**src/rtl/controle_multiciclo.sv**
```systemverilog
// ---------------------------------------------------------------------------
// controle_multiciclo
// Main control FSM for a multicycle MIPS-like datapath. Sequences instruction
// fetch (with a configurable memory latency), decode, execute, memory access,
// write-back, branch, jump and exception handling, and drives every datapath
// write enable and mux select. Outputs are decoded from the current state;
// opcode/funct/flags are read from the (stable) IR and ALU status.
//
// Parameters
//   MEM_WAIT  memory read latency in cycles (1..7)
//   OVF_TRAP  1 = ADD/SUB/ADDI overflow raises an exception
//
// Ports
//   clk, reset                  clock, asynchronous active-high reset
//   opcode, funct               IR[31:26], IR[5:0]
//   flags                       ALU status: 0 ovf, 1 neg, 2 zero, 3 lt, 4 gt
//   pc_write .. epc_write       register write enables
//   pc_source, addr_source,
//   alu_src_a, alu_src_b,
//   reg_dst, mem_to_reg         datapath mux selects
//   alu_op                      0 ADD, 1 SUB, 2 AND
//   reset_out                   reset to datapath modules
//   state_dbg                   current state encoding
// ---------------------------------------------------------------------------
module controle_multiciclo #(
   parameter int MEM_WAIT = 2,
   parameter int OVF_TRAP = 1
) (
   input  logic       clk,
   input  logic       reset,
   input  logic [5:0] opcode,
   input  logic [5:0] funct,
   input  logic [5:0] flags,
   output logic       pc_write,
   output logic       mem_write,
   output logic       ir_write,
   output logic       reg_write,
   output logic       ab_write,
   output logic       aluout_write,
   output logic       epc_write,
   output logic [1:0] pc_source,
   output logic [1:0] addr_source,
   output logic       alu_src_a,
   output logic [1:0] alu_src_b,
   output logic [1:0] reg_dst,
   output logic       mem_to_reg,
   output logic [2:0] alu_op,
   output logic       reset_out,
   output logic [3:0] state_dbg
);

   typedef enum logic [3:0] {
      S_RESET    = 4'd0,
      S_FETCH    = 4'd1,
      S_DECODE   = 4'd2,
      S_EXEC_R   = 4'd3,
      S_EXEC_I   = 4'd4,
      S_MEM_ADDR = 4'd5,
      S_MEM_RD   = 4'd6,
      S_MEM_WR   = 4'd7,
      S_WB_ALU   = 4'd8,
      S_WB_MEM   = 4'd9,
      S_BRANCH   = 4'd10,
      S_JUMP     = 4'd11,
      S_EXC      = 4'd12
   } state_t;

   localparam logic [5:0] OP_RTYPE = 6'h00;
   localparam logic [5:0] OP_ADDI  = 6'h08;
   localparam logic [5:0] OP_LW    = 6'h23;
   localparam logic [5:0] OP_SW    = 6'h2B;
   localparam logic [5:0] OP_BEQ   = 6'h04;
   localparam logic [5:0] OP_BNE   = 6'h05;
   localparam logic [5:0] OP_J     = 6'h02;
   localparam logic [5:0] OP_SWRST = 6'h3F;

   localparam logic [5:0] FN_ADD = 6'h20;
   localparam logic [5:0] FN_SUB = 6'h22;
   localparam logic [5:0] FN_AND = 6'h24;

   localparam logic [2:0] ALU_ADD = 3'd0;
   localparam logic [2:0] ALU_SUB = 3'd1;
   localparam logic [2:0] ALU_AND = 3'd2;

   // Counter value on the last cycle of FETCH and of MEM_RD respectively.
   localparam logic [2:0] FETCH_LAST = 3'(MEM_WAIT);
   localparam logic [2:0] MEMRD_LAST = 3'(MEM_WAIT - 1);

   state_t     state, state_next;
   logic [2:0] cnt, cnt_next;
   logic       ovf_trap;

   // Only overflow and zero steer the controller; the other flags are unused.
   logic unused_flags;
   assign unused_flags = ^{flags[5:3], flags[1]};

   // The overflow decision is taken while the ALU result is still on the bus
   // (EXEC_R / EXEC_I), so a trapping op never reaches the write-back cycle.
   assign ovf_trap  = (OVF_TRAP != 0) && flags[0];
   assign state_dbg = state;

   always_ff @(posedge clk or posedge reset) begin
      if (reset) begin
         state <= S_RESET;
         cnt   <= 3'd0;
      end else begin
         state <= state_next;
         cnt   <= cnt_next;
      end
   end

   always_comb begin
      state_next   = state;
      pc_write     = 1'b0;
      mem_write    = 1'b0;
      ir_write     = 1'b0;
      reg_write    = 1'b0;
      ab_write     = 1'b0;
      aluout_write = 1'b0;
      epc_write    = 1'b0;
      pc_source    = 2'd0;
      addr_source  = 2'd0;
      alu_src_a    = 1'b0;
      alu_src_b    = 2'd0;
      reg_dst      = 2'd0;
      mem_to_reg   = 1'b0;
      alu_op       = ALU_ADD;
      reset_out    = 1'b0;

      case (state)
         S_RESET: begin
            reset_out  = 1'b1;
            state_next = S_FETCH;
         end
         S_FETCH: begin
            // Memory read of the instruction; PC+4 written together with IR.
            if (cnt == FETCH_LAST) begin
               ir_write   = 1'b1;
               pc_write   = 1'b1;
               alu_src_b  = 2'd1;
               state_next = S_DECODE;
            end
         end
         S_DECODE: begin
            // Register read plus speculative branch target PC + (imm<<2).
            ab_write     = 1'b1;
            aluout_write = 1'b1;
            alu_src_b    = 2'd3;
            case (opcode)
               OP_RTYPE:      state_next = S_EXEC_R;
               OP_ADDI:       state_next = S_EXEC_I;
               OP_LW, OP_SW:  state_next = S_MEM_ADDR;
               OP_BEQ, OP_BNE: state_next = S_BRANCH;
               OP_J:          state_next = S_JUMP;
               OP_SWRST:      state_next = S_RESET;
               default:       state_next = S_EXC;
            endcase
         end
         S_EXEC_R: begin
            alu_src_a    = 1'b1;
            aluout_write = 1'b1;
            case (funct)
               FN_ADD: begin
                  alu_op     = ALU_ADD;
                  state_next = ovf_trap ? S_EXC : S_WB_ALU;
               end
               FN_SUB: begin
                  alu_op     = ALU_SUB;
                  state_next = ovf_trap ? S_EXC : S_WB_ALU;
               end
               FN_AND: begin
                  alu_op     = ALU_AND;
                  state_next = S_WB_ALU;
               end
               default: state_next = S_EXC;
            endcase
         end
         S_EXEC_I: begin
            alu_src_a    = 1'b1;
            alu_src_b    = 2'd2;
            aluout_write = 1'b1;
            state_next   = ovf_trap ? S_EXC : S_WB_ALU;
         end
         S_MEM_ADDR: begin
            alu_src_a    = 1'b1;
            alu_src_b    = 2'd2;
            aluout_write = 1'b1;
            state_next   = (opcode == OP_LW) ? S_MEM_RD : S_MEM_WR;
         end
         S_MEM_RD: begin
            addr_source = 2'd1;
            if (cnt == MEMRD_LAST) state_next = S_WB_MEM;
         end
         S_MEM_WR: begin
            addr_source = 2'd1;
            mem_write   = 1'b1;
            state_next  = S_FETCH;
         end
         S_WB_ALU: begin
            reg_write  = 1'b1;
            reg_dst    = (opcode == OP_RTYPE) ? 2'd1 : 2'd0;
            state_next = S_FETCH;
         end
         S_WB_MEM: begin
            reg_write  = 1'b1;
            mem_to_reg = 1'b1;
            state_next = S_FETCH;
         end
         S_BRANCH: begin
            alu_src_a = 1'b1;
            alu_op    = ALU_SUB;
            if (((opcode == OP_BEQ) && flags[2]) || ((opcode == OP_BNE) && !flags[2])) begin
               pc_write  = 1'b1;
               pc_source = 2'd1;
            end
            state_next = S_FETCH;
         end
         S_JUMP: begin
            pc_write   = 1'b1;
            pc_source  = 2'd2;
            state_next = S_FETCH;
         end
         S_EXC: begin
            epc_write  = 1'b1;
            pc_write   = 1'b1;
            pc_source  = 2'd3;
            state_next = S_FETCH;
         end
         default: state_next = S_RESET;
      endcase

      // Counter restarts on each state change and saturates inside a state.
      if (state_next != state) cnt_next = 3'd0;
      else if (cnt != 3'd7)    cnt_next = cnt + 3'd1;
      else                     cnt_next = cnt;
   end

endmodule

```
**config.mk**
```make
export PLATFORM = ihp-sg13g2
export DESIGN_NAME = controle_multiciclo
export DESIGN_NICKNAME = d
export VERILOG_FILES = /design/src/rtl/controle_multiciclo.sv
export SDC_FILE = /design/constraint.sdc
export NUM_CORES = 1
export LEC_CHECK = 0
export BUFFER_PORTS_ARGS = -buffer_cell sg13g2_buf_2
export CAP_MARGIN = 40
export CORE_MARGIN = 24
export CORE_UTILIZATION = 30
export CTS_CLUSTER_DIAMETER = 40
export DETAILED_ROUTE_END_ITERATION = 10
export PLACE_DENSITY_LB_ADDON = 0.08
export SETUP_SLACK_MARGIN = 0.2
export SYNTH_ARGS = -nofsm -noshare
export SYNTH_HDL_FRONTEND = slang
export SYNTH_SLANG_ARGS = --single-unit
```
**constraint.sdc**
```tcl
create_clock -name clk -period 1.4 [get_ports clk]
set_input_delay 0.14 -clock clk [delete_from_list [all_inputs] [get_ports clk]]
set_output_delay 0.14 -clock clk [all_outputs]
set_load 0.005 [all_outputs]
```
After elaboration in Yosys (flattened, before gate mapping). Cells that the tools add are included.

$add $sub $neg: 1. Eq/ne operators: 26. Muxes and demuxes: 30. Reductions and logical operators: 17.

Operators with widths (number): $eq A6 B6 Y1 const B (6); $pmux W4 S7 (1); $pmux W4 S6 (1); $eq A4 B4 Y1 const B (5); $mux W1 (17); $eq A4 B3 Y1 const B (4); $reduce_or A2 Y1 (7); $eq A6 B3 Y1 const B (2); $pmux W2 S3 (2); $mux W3 (3); $eq A4 B2 Y1 const B (2); $mux W4 (2); $pmux W2 S2 (2); $reduce_or A4 Y1 (2); $reduce_or A7 Y1 (1); $eq A6 B2 Y1 const B (1); $eq A6 B4 Y1 const B (1); $logic_not A6 Y1 (1); $pmux W3 S2 (1); $eq A4 B1 Y1 const B (1); $logic_not A4 Y1 (1); $ne A4 B4 Y1 (1); $add A3 B1 Y3 const B (1); $eq A3 B1 Y1 const B (1); 7 further kinds (8).

Flip-flop bits (word level): 7. Output and inout port bits: 25. Word-level logic and storage cells: 76.

Logic depth before layout (Yosys ltp).
Depth after elaboration: 6. Gate-level depth with buffers: 7. Depth with buffers taken out: 7.

Least setup slack after synthesis. Ideal clock, no wire load.

Path kind: register to register. Start point: register state[2], in the netlist state_dbg[2]. End point: register cnt[1]. Data arrival time: 1.012 ns. Setup slack: 0.262 ns. Cell stages (with the launch flop): 7. Path buffers: 0. Period minus slack after synthesis: 1.138 ns. Cells stage by stage: dfrbpq_1 -> or2_2 -> nor3_2 -> a221oi_1 -> a21oi_2 -> nor4_1 -> nor2b_1.

Word-level cells in the longest chain between the ends: 5. Elaborated cells on any way between the ends: 20. Classes of those cells: eq/ne: 13; mux: 4; reduce/logical: 3.

Ends and longest elaborated chain: start: declaration (line 89) `state_t state, state_next;`; start signal: assignment (line 107) `state <= state_next;`; $eq A4 B4 Y1 (tied with other cells) (line 130) `case (state)`; $reduce_or A7 Y1 (no source line); $pmux W4 S7 (line 130); $ne A4 B4 Y1 * (line 233) `if (state_next != state) cnt_next = 3'd0;`; $mux W3 / $reduce_bool A2 Y1 (equally long branches); end signal: assignment (line 108) `cnt <= cnt_next;`; end: declaration (line 90) `logic [2:0] cnt, cnt_next;`.

Mark *: on every way between the ends. The rest lies on a longest branch, timed or not. A chain may end at the register's enable or synchronous reset.

Worst setup path in the final report.
Start point: register state[1], in the netlist state_dbg[1]. End point: register cnt[1].

The elaborated chain is that of the path after synthesis.

==> reports/summary.txt <==
Slew headroom: 88.6%
Dpl ws: 102 ps
Critical Path RT: 1440 ps
IO Port Bufs: 37
Status: finished clean
WL Metal2: 2400 µm
Max-fanout violation count: 0
Cell area after synthesis: 0.00152 mm²
FF+latch count, synth: 7
Area grow syn2layout: 37.9%
Setup_tns: 0 ps
Count of final setup violators: 0
Total GRT Usage: 4.39%
Kind of critical path: register to register
Top FF cell, synth: dfrbpq_1
Critical path depth: 9
Filler instances: 335
Worst R2R Path Depth: 9
Seq/Total Area, Yosys: 22.5%
Max incr delay on CP: 230 ps
Worst Setup Start Kind: register
HP Class: primary input to register
Actual slew at the worst max-slew pin: 285 ps
Ys Warns: 1
CP max-delay cell: dfrbpq_2
DR vias: 1063
Share of cells above drive strength 1: 36.6%
Synth area leaders: dfrbpq_1, a21oi_1, nand2_1, nor2_1, nor3_1
Max Fclk: 0.848 GHz
Largest net degree at the start of global routing: 9
Design area: 0.00210 mm²
CTS root buf: buf_4
Hpwl dp: 3780 µm
Final wirelength: 4610 µm
Switch share: 39.5%
Hold Crit Depth: 4
Post-synth top area share: 22.5%
Setup crit end kind: register
Area leader, netlist: dfrbpq_1
CP top delay family: simple AND/OR/NAND/NOR gates
Final #Nets: 215
# IOs: 45
Max VDD drop: 0.00559 V
DIE WIDTH: 119 µm
Final hold violations: 0
Placement Cell Area: 0.00184 mm²
Initial antenna violation count: 0
Pwr dens: 736 mW/mm²
Unrepaired setup endpoints after global routing: yes
CP bufs+invs: 3
Die span in y: 119 µm
Worst skew pair latency: 160 ps
Htree depth: 1
ANT cells: 0
Mapped Avg Cell Area: 11.7 µm²
Final ANT Viol Nets: 0
DR WL Metal3: 2150 µm
Pre-antenna DRT Iters: 4
Num rows: 18
Distinct cells, synth: 31
Psw: 611 µW
Min Tclk post-route: 1180 ps
Clk buf depth: 2
Combinational share of power: 62.5%
Routed length per instance: 23.7 µm
# Taps: 0
Final WS setup: 221 ps
Final worst-path cycle share: 84.2%
Cts bufs inserted: 3
1st-iter DRT viols: 59
DRC violations left: 0
Sequential power share: 29.3%
RD Place Congestion: 0.521
Max Clock Skew: 1.66 ps
Clock slew at reported path FFs: 30 ps
Total leakage power: 0.178 µW
Vias in the first global route: 1122
Core area: 0.00483 mm²
Syn Inst Count: 130
First-pass GRT wire length: 6900 µm
Total of max-cap violations: 0
Slew Viols, Final: 0
Most frequent CP cell: nand4_1
CTS tree: done
Routed vias/inst: 5.48
Total global routing overflow: 0
Internal power: 935 µW
Initial Util: 31.5%
CP cell instances: buf_8 > or2_2 > a21oi_2 > a221oi_1 > buf_2 > nand4_1 > nand4_1 > buf_1 > nor2b_1
Total Die Area: 0.0142 mm²
Clock group share of total power: 8.2%
CP Max Fanout: 6
CTS sink cnt: 7
DR WL Metal4: 58 µm
Worst Path Arrival: 1220 ps
cells in the mapped netlist, drive strengths merged (4+ instances only):
library cell,number
buf,7
nand4,5
inv,11
dfrbpq,7
nand3,4
a21oi,16
nor3,11
nor4,6
nor2,12
nand2b,7
nor2b,5
nand2,14
or2,8
o21ai,7
power groups by stage:
stage,Combinational (µW),Sequential [µW],Clock [µW]
2_1_floorplan,549,429,0
3_3_place_gp,792,450,0
3_5_place_dp,793,451,0
4_1_cts,863,457,131
5_1_grt,1080,462,136
6_report,965,453,127
cells by family (layout without fill, tap and decap cells):
kind of cell | count (synthesis) | in the layout | synth area share, %
simple gates | 76 | 76 | 46.2
compound gates | 27 | 27 | 17.4
buf+inv | 18 | 80 | 12.4
flops | 7 | 7 | 22.5
other cells | 1 | 3 | 0.477
xor+xnor | 1 | 1 | 0.954
cells in the final DEF, fill, tap and decap left out:
| cell | count |
|---|---|
| a21o_1 | 2 |
| a21oi_1 | 14 |
| a21oi_2 | 2 |
| a221oi_1 | 1 |
| a22oi_1 | 1 |
| and2_1 | 1 |
| and3_1 | 1 |
| and3_2 | 1 |
| and4_1 | 1 |
| buf_1 | 21 |
| buf_2 | 42 |
| buf_4 | 4 |
| buf_8 | 1 |
| dfrbpq_1 | 3 |
| dfrbpq_2 | 4 |
| inv_1 | 11 |
| inv_4 | 1 |
| nand2_1 | 11 |
| nand2_2 | 3 |
| nand2b_1 | 4 |
| nand2b_2 | 3 |
| nand3_1 | 4 |
| nand4_1 | 5 |
| nor2_1 | 9 |
| nor2_2 | 3 |
| nor2b_1 | 4 |
| nor2b_2 | 1 |
| nor3_1 | 9 |
| nor3_2 | 2 |
| nor4_1 | 4 |
| nor4_2 | 2 |
| o21ai_1 | 7 |
| or2_1 | 6 |
| or2_2 | 2 |
| tielo | 3 |
| xor2_1 | 1 |
layer usage:
| metal | GRT usage, % | part of all wire (%) |
|---|---|---|
| Metal2 | 10.4 | 52 |
| Metal5 | 0 | 0 |
| Metal4 | 0 | 1.3 |
| Metal3 | 7.50 | 47 |
worst register-to-register path, stage delays in order, from the launching register on:
cell and delay (ps):
dfrbpq_2 230, buf_8 100, or2_2 130, a21oi_2 60, a221oi_1 40, buf_2 110
nand4_1 70, nand4_1 150, buf_1 110, nor2b_1 60
flip-flops by register name, summed over array words and instances, names as in the netlist:
signal	cells
cnt	3
state_dbg	4
what timing repair did:
action | in CTS | in global routing
pin swaps | 5 | 5
hold buffers | 0 | 0
setup buffers | 7 | 9
gates resized for setup | 6 | 13
endpoints found under the setup margin | 8 | 8
cell type report:
class	instances	area [µm²]	area share [%]
multi-input cells	104	1040	49.6
tie cells	3	21.8	1.04
inverters	11	65.3	3.11
clock buffers	3	43.5	2.07
flip-flops and latches	7	350	16.7
repair buffers	65	572	27.2
clock inverters	1	5.44	0.259
worst paths after layout:
check | slack, ps | end | start
setup / recovery | 220 | cnt[1] | state_dbg[1]
hold / removal | 280 | state_dbg[2] | flags[0]
setup reg to reg | 220 | cnt[1] | state_dbg[1]
hold reg to reg | 430 | cnt[0] | cnt[2]
max in group asynchronous | 1040 | state_dbg[3] | reset
min in group asynchronous | 340 | state_dbg[0] | reset
per-stage QoR:
| stage | utilization (%) | cells | total power, µW | hold WS, ps |
|---|---|---|---|---|
| after floorplan | - | 132 | 978 | 323 |
| after global placement | 38.1 | 174 | 1240 | 380 |
| after detailed placement | 38.1 | 174 | 1240 | 387 |
| after CTS | 40.8 | 185 | 1450 | 283 |
| after global routing | 43.4 | 194 | 1680 | 300 |
| final | 43.4 | 194 | 1550 | 281 |
No activity file was read; power rests on OpenSTA's default activity.
